$ cat src/rtl/lsu_mem_arbiter.sv
// Arbitrates one data-memory port between load-queue requests and store-buffer drain.
// Holds at most one transaction in flight. A load killed by flush completes silently.
module lsu_mem_arbiter #(
  parameter int unsigned ADDR_WIDTH   = 32,
  parameter int unsigned DATA_WIDTH   = 32,
  parameter int unsigned ROB_WIDTH    = 5,
  parameter int unsigned PHY_WIDTH    = 6,
  parameter int unsigned STARVE_LIMIT = 4
) (
  input  logic                  clk,
  input  logic                  rst_n,
  input  logic                  ld_req_valid,
  output logic                  ld_req_ready,
  input  logic [ADDR_WIDTH-1:0] ld_req_addr,
  input  logic [2:0]            ld_req_funct3,
  input  logic [ROB_WIDTH-1:0]  ld_req_rob_id,
  input  logic [PHY_WIDTH-1:0]  ld_req_rd_phy,
  input  logic                  st_req_valid,
  output logic                  st_req_ready,
  input  logic [ADDR_WIDTH-1:0] st_req_addr,
  input  logic [DATA_WIDTH-1:0] st_req_data,
  input  logic [2:0]            st_req_funct3,
  input  logic                  st_almost_full,
  input  logic                  flush,
  output logic                  mem_req_valid,
  input  logic                  mem_req_ready,
  output logic                  mem_req_we,
  output logic [ADDR_WIDTH-1:0] mem_req_addr,
  output logic [DATA_WIDTH-1:0] mem_req_wdata,
  output logic [2:0]            mem_req_funct3,
  input  logic                  mem_resp_valid,
  input  logic [DATA_WIDTH-1:0] mem_resp_rdata,
  output logic                  ld_resp_valid,
  output logic [DATA_WIDTH-1:0] ld_resp_data,
  output logic [ROB_WIDTH-1:0]  ld_resp_rob_id,
  output logic [PHY_WIDTH-1:0]  ld_resp_rd_phy,
  output logic                  busy
);

  localparam int unsigned CNT_WIDTH = $clog2(STARVE_LIMIT + 1);
  localparam logic [CNT_WIDTH-1:0] CNT_MAX = CNT_WIDTH'(STARVE_LIMIT);

  typedef enum logic [1:0] {StIdle, StReq, StWaitResp} state_e;

  state_e                r_state, w_state_d;
  logic [CNT_WIDTH-1:0]  r_starve_cnt, w_starve_cnt_d;
  logic                  r_kill, w_kill_d;
  logic                  r_we;
  logic [ADDR_WIDTH-1:0] r_addr;
  logic [DATA_WIDTH-1:0] r_wdata;
  logic [2:0]            r_funct3;
  logic [ROB_WIDTH-1:0]  r_rob_id;
  logic [PHY_WIDTH-1:0]  r_rd_phy;
  logic                  r_resp_valid;
  logic [DATA_WIDTH-1:0] r_resp_data;
  logic [ROB_WIDTH-1:0]  r_resp_rob_id;
  logic [PHY_WIDTH-1:0]  r_resp_rd_phy;

  logic w_idle, w_in_req, w_st_pri, w_ld_grant, w_st_grant, w_resp_fire;

  assign w_idle      = (r_state == StIdle);
  assign w_in_req    = (r_state == StReq);
  // Store wins outright when the buffer is nearly full or loads have starved it.
  assign w_st_pri    = st_req_valid && (st_almost_full || (r_starve_cnt == CNT_MAX));
  assign w_ld_grant  = w_idle && !w_st_pri && ld_req_valid && !flush;
  assign w_st_grant  = w_idle && st_req_valid && !w_ld_grant;
  assign w_resp_fire = (r_state == StWaitResp) && mem_resp_valid;

  always_comb begin
    w_state_d = r_state;
    unique case (r_state)
      StIdle:     if (w_ld_grant || w_st_grant) w_state_d = StReq;
      StReq:      if (mem_req_ready) w_state_d = r_we ? StIdle : StWaitResp;
      StWaitResp: if (mem_resp_valid) w_state_d = StIdle;
      default:    w_state_d = StIdle;
    endcase
  end

  always_comb begin
    w_kill_d = r_kill;
    if (w_state_d == StIdle) begin
      w_kill_d = 1'b0;
    end else if (flush && !w_idle && !r_we) begin
      w_kill_d = 1'b1;
    end
  end

  always_comb begin
    w_starve_cnt_d = r_starve_cnt;
    if (w_st_grant) begin
      w_starve_cnt_d = '0;
    end else if (w_ld_grant && st_req_valid && (r_starve_cnt != CNT_MAX)) begin
      w_starve_cnt_d = r_starve_cnt + CNT_WIDTH'(1);
    end
  end

  always_ff @(posedge clk or negedge rst_n) begin
    if (!rst_n) begin
      r_state       <= StIdle;
      r_starve_cnt  <= '0;
      r_kill        <= 1'b0;
      r_we          <= 1'b0;
      r_addr        <= '0;
      r_wdata       <= '0;
      r_funct3      <= '0;
      r_rob_id      <= '0;
      r_rd_phy      <= '0;
      r_resp_valid  <= 1'b0;
      r_resp_data   <= '0;
      r_resp_rob_id <= '0;
      r_resp_rd_phy <= '0;
    end else begin
      r_state      <= w_state_d;
      r_starve_cnt <= w_starve_cnt_d;
      r_kill       <= w_kill_d;
      if (w_ld_grant) begin
        r_we     <= 1'b0;
        r_addr   <= ld_req_addr;
        r_wdata  <= '0;
        r_funct3 <= ld_req_funct3;
        r_rob_id <= ld_req_rob_id;
        r_rd_phy <= ld_req_rd_phy;
      end else if (w_st_grant) begin
        r_we     <= 1'b1;
        r_addr   <= st_req_addr;
        r_wdata  <= st_req_data;
        r_funct3 <= st_req_funct3;
      end
      // A flush arriving with the response still kills the writeback.
      r_resp_valid <= w_resp_fire && !r_kill && !flush;
      if (w_resp_fire) begin
        r_resp_data   <= mem_resp_rdata;
        r_resp_rob_id <= r_rob_id;
        r_resp_rd_phy <= r_rd_phy;
      end
    end
  end

  // Ready is masked by rst_n so nothing is accepted while reset is held.
  assign ld_req_ready   = w_ld_grant && rst_n;
  assign st_req_ready   = w_st_grant && rst_n;
  assign mem_req_valid  = w_in_req;
  assign mem_req_we     = w_in_req && r_we;
  assign mem_req_addr   = w_in_req ? r_addr : '0;
  assign mem_req_wdata  = w_in_req ? r_wdata : '0;
  assign mem_req_funct3 = w_in_req ? r_funct3 : '0;
  assign ld_resp_valid  = r_resp_valid;
  assign ld_resp_data   = r_resp_data;
  assign ld_resp_rob_id = r_resp_rob_id;
  assign ld_resp_rd_phy = r_resp_rd_phy;
  assign busy           = !w_idle;

endmodule

$ cat config.mk
export PLATFORM = asap7
export DESIGN_NAME = lsu_mem_arbiter
export DESIGN_NICKNAME = d
export VERILOG_FILES = /design/src/rtl/lsu_mem_arbiter.sv
export SDC_FILE = /design/constraint.sdc
export NUM_CORES = 1
export LEC_CHECK = 0
export BUFFER_PORTS_ARGS = -buffer_cell BUFx2_ASAP7_75t_R
export CAP_MARGIN = 25
export CORE_ASPECT_RATIO = 1.5
export CORE_MARGIN = 3
export CORE_UTILIZATION = 25
export CORNER = BC
export CTS_CLUSTER_SIZE = 25
export DETAILED_ROUTE_END_ITERATION = 7
export GPL_ROUTABILITY_DRIVEN = 0
export PLACE_DENSITY_LB_ADDON = 0.2
export SLEW_MARGIN = 25
export SYNTH_ARGS = -nofsm -noshare
export SYNTH_HDL_FRONTEND = slang
export SYNTH_SLANG_ARGS = --single-unit
$ cat constraint.sdc
# times in ps, capacitances in fF
create_clock -name clk -period 390 [get_ports clk]
set_clock_uncertainty 10 [all_clocks]
set_input_delay 58.5 -clock clk [delete_from_list [all_inputs] [get_ports clk]]
set_output_delay 58.5 -clock clk [all_outputs]
set_load 1 [all_outputs]
=== After elaboration in Yosys (flattened, before gate mapping) ===
Cells that the tools add are included.

* Flip-flop bits (word level): 129
* Input port bits: 153
* Output and inout bits: 116
* Logic and storage cells: 67

* Add/subtract/negate cells: 1
* Eq/ne operators: 4
* Multiplexer cells: 20
* Reductions and logical operators: 29

{| class="wikitable"
|+ Operators with widths
! cell !! count
|-
| 32-bit 2-to-1 mux || 6
|-
| 1-bit logical AND || 16
|-
| 3-bit 2-to-1 mux || 5
|-
| 2-bit 2-to-1 mux || 4
|-
| 1-bit logical NOT || 6
|-
| 2-bit one-hot mux with 3 select lines || 1
|-
| 2-bit nonzero test || 3
|-
| 2-bit logical NOT || 2
|-
| 1-bit 2-to-1 mux || 4
|-
| 3-bit by 1-bit adder with 3-bit output (second input constant) || 1
|-
| 3-bit == test (second input constant) || 1
|-
| 3-bit != test (second input constant) || 1
|-
| 2-bit by 1-bit == test with 1-bit output (second input constant) || 1
|-
| 2-bit == test (second input constant) || 1
|-
| 1-bit logical OR || 2
|}

=== Logic depth before layout (Yosys ltp) ===
Gate-level depths: netlist of the first run.

* Depth after elaboration: 14
* Mapped depth: 6
* Depth with buffers taken out: 5

=== Worst setup path after synthesis of the first run ===
Ideal clock, no wire load.

* Kind: reg2out
* Start point: reg r_state[1]
* End point: out st_req_ready
* Arrival time: 155.5 ps
* Required time: 321.5 ps
* Slack: 166.0 ps
* Cell stages (with the launch flop): 7
* Buffers on the path: 2
* Path through: DFFASRHQNx1 -> AND2x4 -> AND3x1 -> BUFx6f -> NAND2x2 -> BUFx6f -> AND3x1

* Cells in the longest elaborated chain, start to end: 7
* Elaborated cells on any way between the ends: 8
* Those cells by class: 8 x reduce/logical

{| class="wikitable"
|+ Ends and longest elaborated chain
! item !! RTL line !! RTL
|-
| start, declared || 45 || <nowiki>state_e r_state, w_state_d;</nowiki>
|-
| start signal, assigned || 99 || <nowiki>r_state <= StIdle;</nowiki>
|-
| start signal, assigned || 113 || <nowiki>r_state <= w_state_d;</nowiki>
|-
| 2-bit logical NOT (*) || 61 || <nowiki>assign w_idle = (r_state == StIdle);</nowiki>
|-
| 1-bit logical AND (3 in a row) || 65 || <nowiki>assign w_ld_grant = w_idle && !w_st_pri && ld_req_valid && !flush;</nowiki>
|-
| 1-bit logical NOT || 66 || <nowiki>assign w_st_grant = w_idle && st_req_valid && !w_ld_grant;</nowiki>
|-
| 1-bit logical AND (*) || 66 ||
|-
| 1-bit logical AND (*) || 141 || <nowiki>assign st_req_ready = w_st_grant && rst_n;</nowiki>
|-
| end, declared || 19 || <nowiki>output logic st_req_ready,</nowiki>
|}

Every way passes the cells marked *; elsewhere a longest branch is shown, timed or not.

=== Final worst setup path of the first run ===
* Start point: reg r_state[1]
* End point: out ld_req_ready

* Cells in the longest elaborated chain, start to end: 5

{| class="wikitable"
|+ Ends and longest elaborated chain
! item !! RTL line !! RTL
|-
| 2-bit logical NOT || 61 ||
|-
| 1-bit logical AND (3 in a row) || 65 ||
|-
| 1-bit logical AND || 140 || <nowiki>assign ld_req_ready = w_ld_grant && rst_n;</nowiki>
|-
| end, declared || 13 || <nowiki>output logic ld_req_ready,</nowiki>
|}

Every way passes these cells.

==> metrics, run 1 <==
max-cap viol count 0; worst path cell trace AND2x4, AND3x1, BUFx3, AND3x1, BUFx2; max-slew violations 0; vias per inst between 5 and 6; overall routed net length between 3000 and 4000 µm; PostCTS Resize Cnt 0; min cycle time layout 336 ps; GR Util M3 under 10%; DRC errors left 0; count of final setup violators 0; crit path capture type output pin; RSZ-0062 raised after global routing no; CP top delay family simple AND/OR/NAND/NOR gates; power density over the cells ~24000 mW/mm²; maximum clock path buffer count 2; vias in the first global route a little over 7k; # port buffers around 270; CP dominant cell by count AND3x1; Hold Path Stages 2; pin count of the biggest net entering global routing 80; critical path arrival about 270 ps; R2R cell count 5; Rows 86; Iter 0 DRT Violations 201; Final Instance Count excl. Fillers between 1k and 1.5k; Hold Buf Count CTS 60; die height 29.7 µm; leakage power between 60 and 70 nW; Nets between 1k and 1.5k; Hold EP ld_resp_data[4]; Crit path required time approximately 320 ps; worst vdd ir between 5 and 6 mV; Fill cells 1851; RR Endpoint r_wdata[9]; Crit-path slowest cell DFFASRHQNx1; total grt overflow 0; synth warn 1; clk sinks 129; Hold Crit Start mem_resp_rdata[4]; worst r2r src r_starve_cnt[1]; layout cell share with drive strength beyond 1 43.7%; DPL Wire Length around 2300 µm; r2r setup slk between 90 and 100 ps; die width roughly 22 µm; CP max stage delay between 50 and 60 ps; worst min-delay path category in -> reg; sequential-to-total area share from yosys stat between 50 and 60%; # diodes 0; hold slack approximately 3.5 ps; worst skew pair latency around 63 ps; cts bufs inserted 17; Startpoint Class register; final setup TNS 0 ps; Syn Std Cell Area 93.4 µm²; Relative slew margins ~40%; Hold Vio Cnt, Final 0; core area ~360 µm²; Cells after Synth ~630; M4 usage 5.00%; num ports 269; syn avg cell area ~0.15 µm²; Yosys cell types 23; Achievable Freq 2970 MHz; M2 Usage GRT between 10% and 20%; DR WL/cell ~2.5 µm; first-pass GRT wire length 4510 µm; DRT Pass-1 Iters 5; Buf+Inv Stages, Crit Path 2; Layout Area Growth over Synthesis 42.2%; clk root buf BUFx8; placed insts around 1.2k; Clock Pin Slew Worst Setup and Hold Paths 11 ps; Most Crowded Layer GR M2; H-tree depth 4; worst slew pin tran 191 ps; gr usage total under 10%; die area roughly 650 µm²; via count 7488; setup bufs post-CTS 0; Yosys reg bits about 130; Final period util 86.3%; starting density of the core 25.6%; outcome completed; ANT nets after route 0; Crit Path Max Fanout between 50 and 60; TritonCTS clock tree done; crit path kind reg -> out
cell usage in the layout (no fill, tap or decap), drive strengths merged:
cell type	count
AND2	4
AND3	20
AND4	4
AO21	44
AO221	36
AO32	1
BUF	373
DFFASRHQN	129
INV	76
NAND2	48
NOR2	138
OA21	47
OA211	32
OA22	1
OA31	1
OR3	2
TIEHI	129
power breakdown:
group | total, mW | switching [mW] | internal (mW) | leakage [nW]
sequential | 1.08 | 0.203 | 0.880 | 15.1
combinational | 1.33 | 0.603 | 0.728 | 39.0
clock | 0.731 | 0.255 | 0.476 | 6.92
worst max-delay path by stage:
stage                 startpoint  slack, ps            to  cells past startpoint
global placement    st_req_valid        103   r_wdata[29]                      6
CTS                   r_state[1]         61  ld_req_ready                      5
floorplan             r_state[1]        166  st_req_ready                      6
detailed placement  st_req_valid        100   r_wdata[28]                      6
global route          r_state[1]         43  ld_req_ready                      5
finish                r_state[1]         54  ld_req_ready                      5
per-layer routing:
layer  part of all wire (%)  wire length (µm)  up-vias
M5                       11               332        0
M6                        0                 0        0
M4                       16               507      160
M2                       33              1040     4062
M3                       40              1250      433
M1                        -                 -     2833
M7                        0                 0        -
synthesized netlist by cell type:
library cell  count  share of area [%]
BUFx2            37                2.9
OR3x1             2               0.19
NAND2x2           1               0.16
BUFx4f            1               0.12
OA21x2           47                5.1
DFFASRHQNx1     129                 52
AND2x4            1               0.16
AND3x1           20                1.9
BUFx6f            5               0.78
AO221x1          36                5.6
AND4x1            4               0.44
INVx1            65                3.0
OA211x2          32                4.0
AND2x2            3               0.28
INVx2             1              0.062
OA31x2            1               0.23
TIEHIx1           1              0.047
OA22x2            1               0.16
NAND2x1          47                4.4
BUFx3            10               0.94
AO32x1            1               0.12
NOR2x1          138                 13
AO21x1           44                4.1
state kept, by name, indices dropped and copies added (netlist names), 2 cells and up:
| register | cells |
|---|---|
| ld_resp_rd_phy | 6 |
| ld_resp_rob_id | 5 |
| r_wdata | 32 |
| r_addr | 32 |
| r_rd_phy | 6 |
| r_rob_id | 5 |
| r_funct3 | 3 |
| ld_resp_data | 32 |
| r_state | 2 |
| r_starve_cnt | 3 |
layout make-up:
class	instances	area (µm²)	area share (%)
Clock inverter	10	0.860	0.647
Inverter	66	2.90	2.18
Tap cell	172	5.02	3.78
Sequential cell	129	48.9	36.8
Tie cell	129	5.64	4.25
Timing Repair Buffer	351	25.9	19.5
Clock buffer	22	6.30	4.74
Multi-Input combinational cell	378	37.3	28.1
kinds of logic after synthesis:
kind of cell	Yosys count	share of synthesized area [%]
compound gates	162	19.4
other cells	1	0.0468
buf+inv	119	7.83
simple gates	216	20.4
flops	129	52.3
stage by stage:
step	setup slack, ps	area [µm²]	utilization [%]	total power [mW]
after global placement	103	121	33.0	2.43
final	53.6	133	36.4	3.15
after detailed placement	100	121	33.0	2.43
after floorplan	166	99.0	-	2.01
after CTS	60.9	132	36.2	3.19
after global routing	43.3	133	36.4	3.28
Note: power is estimated with default switching activity, not from simulation.
==> run 2: changes to the inputs <==
--- a/config.mk
+++ b/config.mk
@@ -7,7 +7,7 @@
 export LEC_CHECK = 0
 export BUFFER_PORTS_ARGS = -buffer_cell BUFx2_ASAP7_75t_R
 export CAP_MARGIN = 25
-export CORE_ASPECT_RATIO = 1.5
+export CORE_ASPECT_RATIO = 1.25
 export CORE_MARGIN = 3
 export CORE_UTILIZATION = 25
 export CORNER = BC
==> run 2 against run 1 <==
  * Non-clock buffer count is 20 lower
  * Clock-buffer cell count is 4 higher
  * Register-to-register slack better by 22 ps
  * Hold slack improved by 0.17 ps
  * Via count down 1.0%
  * Fmax up 1.6%
  * Clock power fell by 1%
  * Utilization down 0.75 points
  * Total power about the same
  * Combinational power is essentially flat
  * Worst setup slack improved by 5.4 ps
  * Die area down 0.51%
  * Critical path type unchanged
==> metrics, run 2 (same netlist as run 1, synthesis figures left out) <==
Hold Vio Cnt, Final 0 (unchanged); Finished Cell Area 131 µm² (-1.4%); Achievable Freq 3020 MHz (+1.6%); max-cap viol count 0 (unchanged); placed inst area 120 µm² (-0.31%); Nets 1205 (-1.6%); Final period util 84.9% (-1.4 points); maximum clock path buffer count 2 (unchanged); vias per inst 6.06 (+1.8%); CP max stage delay 54 ps (-2 ps); worst min-delay path category in -> reg; RSZ-0062 raised after global routing no; commonest non-fill, non-tap cell in the layout BUFx2; die area 643 µm² (-0.51%); Hold Buf Count CTS 51 (-15%); M3 wire length 1230 µm (-1.3%); DRC errors left 0 (unchanged); critical path arrival 263 ps (-5 ps); clock power share 22.9% (-0.3 points); cts bufs inserted 17 (unchanged); Final Instance Count excl. Fillers 1223 (-2.7%); H-tree depth 4 (unchanged); fin util 35.7% (-0.75 points); Startpoint Class register; M4 WL post-DR 495 µm (-2.4%); r2r setup slk 118 ps (+22 ps); overall routed net length 3130 µm (+0.26%); Int Pwr 2.09 mW (+0.54%); Psw 1.05 mW (-1.1%); die width 23.3 µm (+6.9%); crit path kind reg -> out; worst slew pin tran 228 ps (+37.1 ps); power density over the cells 24000 mW/mm² (+1.4%); setup bufs post-CTS 0 (unchanged); gr usage total 5.85% (+0.12 points); commonest cells after routing, fill and taps aside BUFx2 (323), NOR2x1 (138), DFFASRHQNx1 (129), TIEHIx1 (129), INVx1 (65); R2R cell count 5 (unchanged); RR Endpoint r_wdata[24]; switching share of power 33.4% (-0.37 points); Hold Crit Start mem_resp_rdata[27]; die height 27.6 µm (-7.0%); ANT nets after route 0 (unchanged); Relative slew margins 28.8% (-12 points); worst setup path start r_starve_cnt[1]; clk root buf BUFx8; core area 367 µm² (+0.70%); Crit path required time 322 ps (about the same); worst vdd ir 5.01 mV (-10%); worst r2r src r_state[1]; count of final setup violators 0 (unchanged); clk sinks 129 (unchanged); TritonCTS clock tree done; pin count of the biggest net entering global routing 88 (+10%); starting density of the core 25.4% (-0.18 points); Clock Pin Slew Worst Setup and Hold Paths 10 ps (about the same); outcome completed; num ports 269 (unchanged); final setup TNS 0 ps (unchanged); first-pass GRT wire length 4500 µm (-0.13%); Crit Path Max Fanout 53 (unchanged); worst path cell trace NAND2x1, OA31x2, BUFx3, AND3x1, BUFx2; PostCTS Resize Cnt 0 (unchanged); vias in the first global route 7054 (+0.18%); Iter 0 DRT Violations 169 (-16%); min cycle time layout 331 ps (-5.42 ps); worst setup path end ld_req_ready; combinational share of power 42.6% (+0.3 points); placed insts 1140 (-1.3%); Layout Area Growth over Synthesis 40.2%; Crit-path slowest cell DFFASRHQNx1; worst skew pair latency 59 ps (-4 ps); via count 7413 (-1.0%); DRT Pass-1 Iters 4 (-1); layout cell share with drive strength beyond 1 42.6% (-1.1 points); crit path capture type output pin; Rows 79 (-8.1%); # diodes 0 (unchanged); DR WL/cell 2.56 µm (+3.0%); DPL Wire Length 2380 µm (+1.6%); Reg power frac 34.4% (about the same); # port buffers 268 (unchanged); leakage power 60.1 nW (-1.4%); total grt overflow 0 (unchanged); max-slew violations 0 (unchanged); Fill cells 1867 (+0.86%); M2 WL 1080 µm (+4.1%)
run 2: changes by cell type in the layout (fill, tap and decap cells not counted):
cell,delta
BUFx2,-14
INVx3,-1
BUFx6f,+2
BUFx12,+1
BUFx8,-2
BUFx3,-3
INVx5,+1
INVx4,-4
run 2: power groups by stage:
| stage | clock (mW) | sequential, mW | combinational [mW] |
|---|---|---|---|
| 4_1_cts | 0.737 | 1.09 | 1.37 |
| 6_report | 0.721 | 1.08 | 1.34 |
| 3_3_place_gp | 0 | 1.09 | 1.35 |
| 5_1_grt | 0.755 | 1.10 | 1.43 |
| 3_5_place_dp | 0 | 1.09 | 1.35 |
| 2_1_floorplan | 0 | 1.07 | 0.943 |
run 2: cell type report:
cell class                 count  area, µm²  area share, %
tap                          158       4.61           3.52
multi-input combinational    378       37.3           28.5
sequential                   129       48.9           37.3
clock inverter                 6      0.539          0.412
clock buffer                  26       6.55           5.00
inverter                      66       2.90           2.21
timing repair buffer         331       24.6           18.7
tie                          129       5.64           4.31
run 2: metrics by stage:
step	setup slack [ps]	hold slack [ps]	power (mW)
after floorplan	166	29.3	2.01
after global placement	113	31.1	2.44
after detailed placement	113	31.4	2.45
after CTS	61.4	0.0622	3.19
after global routing	49.9	0.420	3.29
final	59.0	3.69	3.14
run 2: worst max-delay path: cells and delay by family, from the launching register on:
family / cells / cell delay (ps)
flops: 1 / 54
compound gates: 1 / 25
buf+inv: 2 / 55
simple gates: 2 / 46
run 2: worst min path at each step:
| stage | endpoint | slack [ps] | cells after the start |
|---|---|---|---|
| after floorplan | ld_resp_valid | 29 | 1 |
| after global placement | ld_resp_valid | 31 | 1 |
| after detailed placement | ld_resp_valid | 31 | 1 |
| after CTS | r_addr[30] | 0.06 | 2 |
| after global routing | r_addr[26] | 0.4 | 2 |
| final | ld_resp_data[27] | 4 | 2 |
run 2: routing by layer:
metal / up-vias / share of wire, % / GRT usage [%]
M1: 2793 / - / -
M2: 4040 / 35 / 11.0
M3: 437 / 39 / 9.58
M4: 143 / 16 / 4.85
M5: 0 / 10 / 3.95
M6: 0 / 0 / 0
M7: - / 0 / 0
==> run 3: changes to the inputs <==
--- a/config.mk
+++ b/config.mk
@@ -5,6 +5,7 @@
 export SDC_FILE = /design/constraint.sdc
 export NUM_CORES = 1
 export LEC_CHECK = 0
+export ABC_AREA = 1
 export BUFFER_PORTS_ARGS = -buffer_cell BUFx2_ASAP7_75t_R
 export CAP_MARGIN = 25
 export CORE_ASPECT_RATIO = 1.25
==> constraint.sdc (replaced) <==
# times in ps, capacitances in fF
create_clock -name clk -period 320 [get_ports clk]
set_clock_uncertainty 10 [all_clocks]
set_input_delay 48 -clock clk [delete_from_list [all_inputs] [get_ports clk]]
set_output_delay 48 -clock clk [all_outputs]
set_load 1 [all_outputs]
==> run 3 against run 2 <==
  * Combinational power is 26% higher
  * Critical path type unchanged
  * Clock power is 21% higher
  * Sequential power hardly changed
  * Non-clock buffer count is 102 higher
  * Register-to-register slack worse by 66 ps
  * Worst setup slack worse by 48 ps
==> metrics, run 3 <==
worst path cell trace AND2x2, NAND2x2, AOI21x1, BUFx4f, AND2x2, BUFx2; r2r setup slk 52 ps (-66 ps); total grt overflow 0 (unchanged); # port buffers 268 (unchanged); Relative slew margins 47.8% (+19 points); overall routed net length 3460 µm (+10%); R2R cell count 8 (+3); maximum clock path buffer count 2 (unchanged); H-tree depth 4 (unchanged); Hold EP ld_resp_data[31]; layout cell share with drive strength beyond 1 34.0% (-8.6 points); num ports 269 (unchanged); max-slew violations 0 (unchanged); max-cap viol count 0 (unchanged); die area 711 µm² (+11%); pin count of the biggest net entering global routing 72 (-18%); simple logic cell fraction of the synthesized area 28.8% (+8.4 points); Crit-path slowest cell DFFASRHQNx1; asr flop ratio synth 100% (unchanged); crit path kind reg -> out; commonest cells in the netlist NAND2x1 (205), INVx1 (196), DFFASRHQNx1 (129), AND3x1 (104), OAI21x1 (71); vias per inst 5.65 (-6.8%); clk root buf BUFx8; dominant cells by area after synthesis DFFASRHQNx1 (46%), NAND2x1 (17%), AND3x1 (8.5%); Synth top area share 45.9% (-6.4 points); count of final setup violators 0 (unchanged); Buf+Inv Stages, Crit Path 2 (unchanged); Layout Area Growth over Synthesis 43.2%; Syn Std Cell Area 107 µm² (+14%); via count 8856 (+19%); CP top delay family simple AND/OR/NAND/NOR gates; xor-xnor portion of the synthesized cell area 0.301% (+0.30 points); cts bufs inserted 17 (unchanged); Crit. path cell count 6 (+1); PnR worst setup slack 10.7 ps (-48.3 ps); M4 WL post-DR 471 µm (-4.8%); Nets 1540 (+28%); post-synthesis compound-gate area fraction 12.9% (-6.5 points); CP max stage delay 56 ps (about the same); worst vdd ir 6.35 mV (+27%); pre-CTS setup slack 65.6 ps (-47.6 ps); DPL Wire Length 2610 µm (+9.5%); power density over the cells 24100 mW/mm² (+0.23%); clk sinks 129 (unchanged); most common cell in the netlist NAND2x1; commonest cells after routing, fill and taps aside BUFx2 (410), NAND2x1 (205), INVx1 (195); Hold Vio Cnt, Final 0 (unchanged); Rows 84 (+6.3%); Crit Path Max Fanout 26 (-51%); Primary FF master, synth DFFASRHQNx1; critical path arrival 251 ps (-11 ps); Yosys reg bits 129 (unchanged); leakage power 76.2 nW (+27%); largest family of logic cells by synthesized area simple AND/OR/NAND/NOR gates; RSZ-0062 raised after global routing yes; Fill cells 2185 (+17%); sequential-to-total area share from yosys stat 45.9% (-6.4 points); ANT nets after route 0 (unchanged); Achievable Freq ~3200 MHz; cell taking the most area after synthesis DFFASRHQNx1; min cycle time layout a little over 300 ps; Hold Crit Start mem_resp_rdata[31]; worst slew pin tran 167 ps (-61.0 ps); gr usage total 5.83% (-0.021 points); M3 wire length 1490 µm (+21%); CP dominant cell by count AND2x2; Final Instance Count excl. Fillers 1568 (+28%); placed insts 1393 (+22%); vias in the first global route 8337 (+18%); synth warn 1 (unchanged); RR Endpoint r_addr[6]; # diodes 0 (unchanged); Yosys cell types 21 (-8.7%); Crit path required time 262 ps (-59 ps); die width 24.5 µm (+5.0%); outcome completed; Startpoint Class register; Adder-Cell Fraction of Synth Area 0% (unchanged); DR WL/cell 2.21 µm (-14%); Clock Pin Slew Worst Setup and Hold Paths 10 ps (about the same); TritonCTS clock tree done; crit path capture type output pin; worst r2r src r_state[0]; M2 WL 1190 µm (+10%); Iter 0 DRT Violations 111 (-34%); worst min-delay path category in -> reg; DRC errors left 0 (unchanged); DRT Pass-1 Iters 2 (-2); starting density of the core 25.5% (+0.075 points); first-pass GRT wire length 5060 µm (+12%); Cells after Synth 860 (+37%); worst skew pair latency 59 ps (about the same); core area 418 µm² (+14%); Final period util between 90% and 100%; Hold Path Stages 3 (+1); die height 29.1 µm (+5.3%); syn avg cell area 0.124 µm² (-17%); commonest non-fill, non-tap cell in the layout BUFx2
==> run 3: changes by cell type after synthesis, sizes merged, moves of 2 or more <==
cell	before	now
OA21	47	1
AO21	44	56
AND4	4	0
NOR2	138	31
OAI21	0	71
AO221	36	0
AND3	20	104
NAND2	48	206
INV	66	196
OA211	32	0
AOI21	0	4
OR3	2	0
==> run 3: how the worst max path moves through the flow <==
stage	slack, ps	start	endpoint
floorplan	76	r_state[1]	st_req_ready
global placement	65	ld_req_valid	ld_req_ready
detailed placement	66	ld_req_valid	ld_req_ready
CTS	0.7	r_state[0]	ld_req_ready
global route	-1	r_state[0]	ld_req_ready
finish	11	r_state[0]	ld_req_ready
==> run 3: logic make-up after synthesis <==
| group | Yosys count |
|---|---|
| simple gates | 347 |
| other cells | 1 |
| xor+xnor | 2 |
| compound gates | 132 |
| flops | 129 |
| buf+inv | 249 |
==> run 3: timing repair <==
item,4_1_cts,5_1_grt
hold buffers,142,0
gates resized for setup,0,3
setup endpoints to repair,0,14
hold endpoints to repair,125,0
setup buffers,0,1
==> run 3: final cells by class <==
cell class / instances / area, µm² / share of cell area, %
sequential: 129 / 48.9 / 32.1
multi-input combinational: 481 / 44.7 / 29.3
timing repair buffer: 433 / 32.3 / 21.2
inverter: 196 / 8.59 / 5.63
clock buffer: 20 / 5.85 / 3.83
tie: 129 / 5.64 / 3.70
tap: 168 / 4.90 / 3.21
clock inverter: 12 / 1.57 / 1.03
==> run 3: worst register-to-register path, stage by stage (launching register included) <==
cell         delay, ps
DFFASRHQNx1         56
AND2x2              26
NAND2x2             12
AOI21x1             20
BUFx6f              24
NAND2x1             73
NAND2x1              8
BUFx2               15
OAI21x1              8
==> run 3: routing by layer <==
metal | GRT usage [%] | part of all wire [%] | vias to the layer above
M5 | 3.54 | 8.7 | 0
M1 | - | - | 3504
M2 | 11.1 | 35 | 4747
M3 | 10.5 | 43 | 446
M6 | 0 | 0 | 0
M7 | 0 | 0 | -
M4 | 3.78 | 14 | 159
==> run 3: where the power goes <==
group | internal, mW | total [mW] | switching [mW]
clock | 0.547 | 0.876 | 0.329
sequential | 0.994 | 1.10 | 0.109
combinational | 0.723 | 1.69 | 0.966
total | 2.26 | 3.67 | 1.40
==> run 3: stage by stage <==
| stage | utilization (%) | hold WS (ps) | power, mW | TNS (ps) | area (µm²) |
|---|---|---|---|---|---|
| CTS | 36.5 | 0.117 | 3.72 | 0 | 152 |
| detailed placement | 32.2 | 34.1 | 2.78 | 0 | 135 |
| floorplan | - | 21.1 | 2.31 | 0 | 112 |
| global placement | 32.2 | 33.3 | 2.78 | 0 | 135 |
| global route | 36.5 | 1.26 | 3.84 | -1.46 | 152 |
| finish | 36.5 | 4.02 | 3.67 | 0 | 152 |
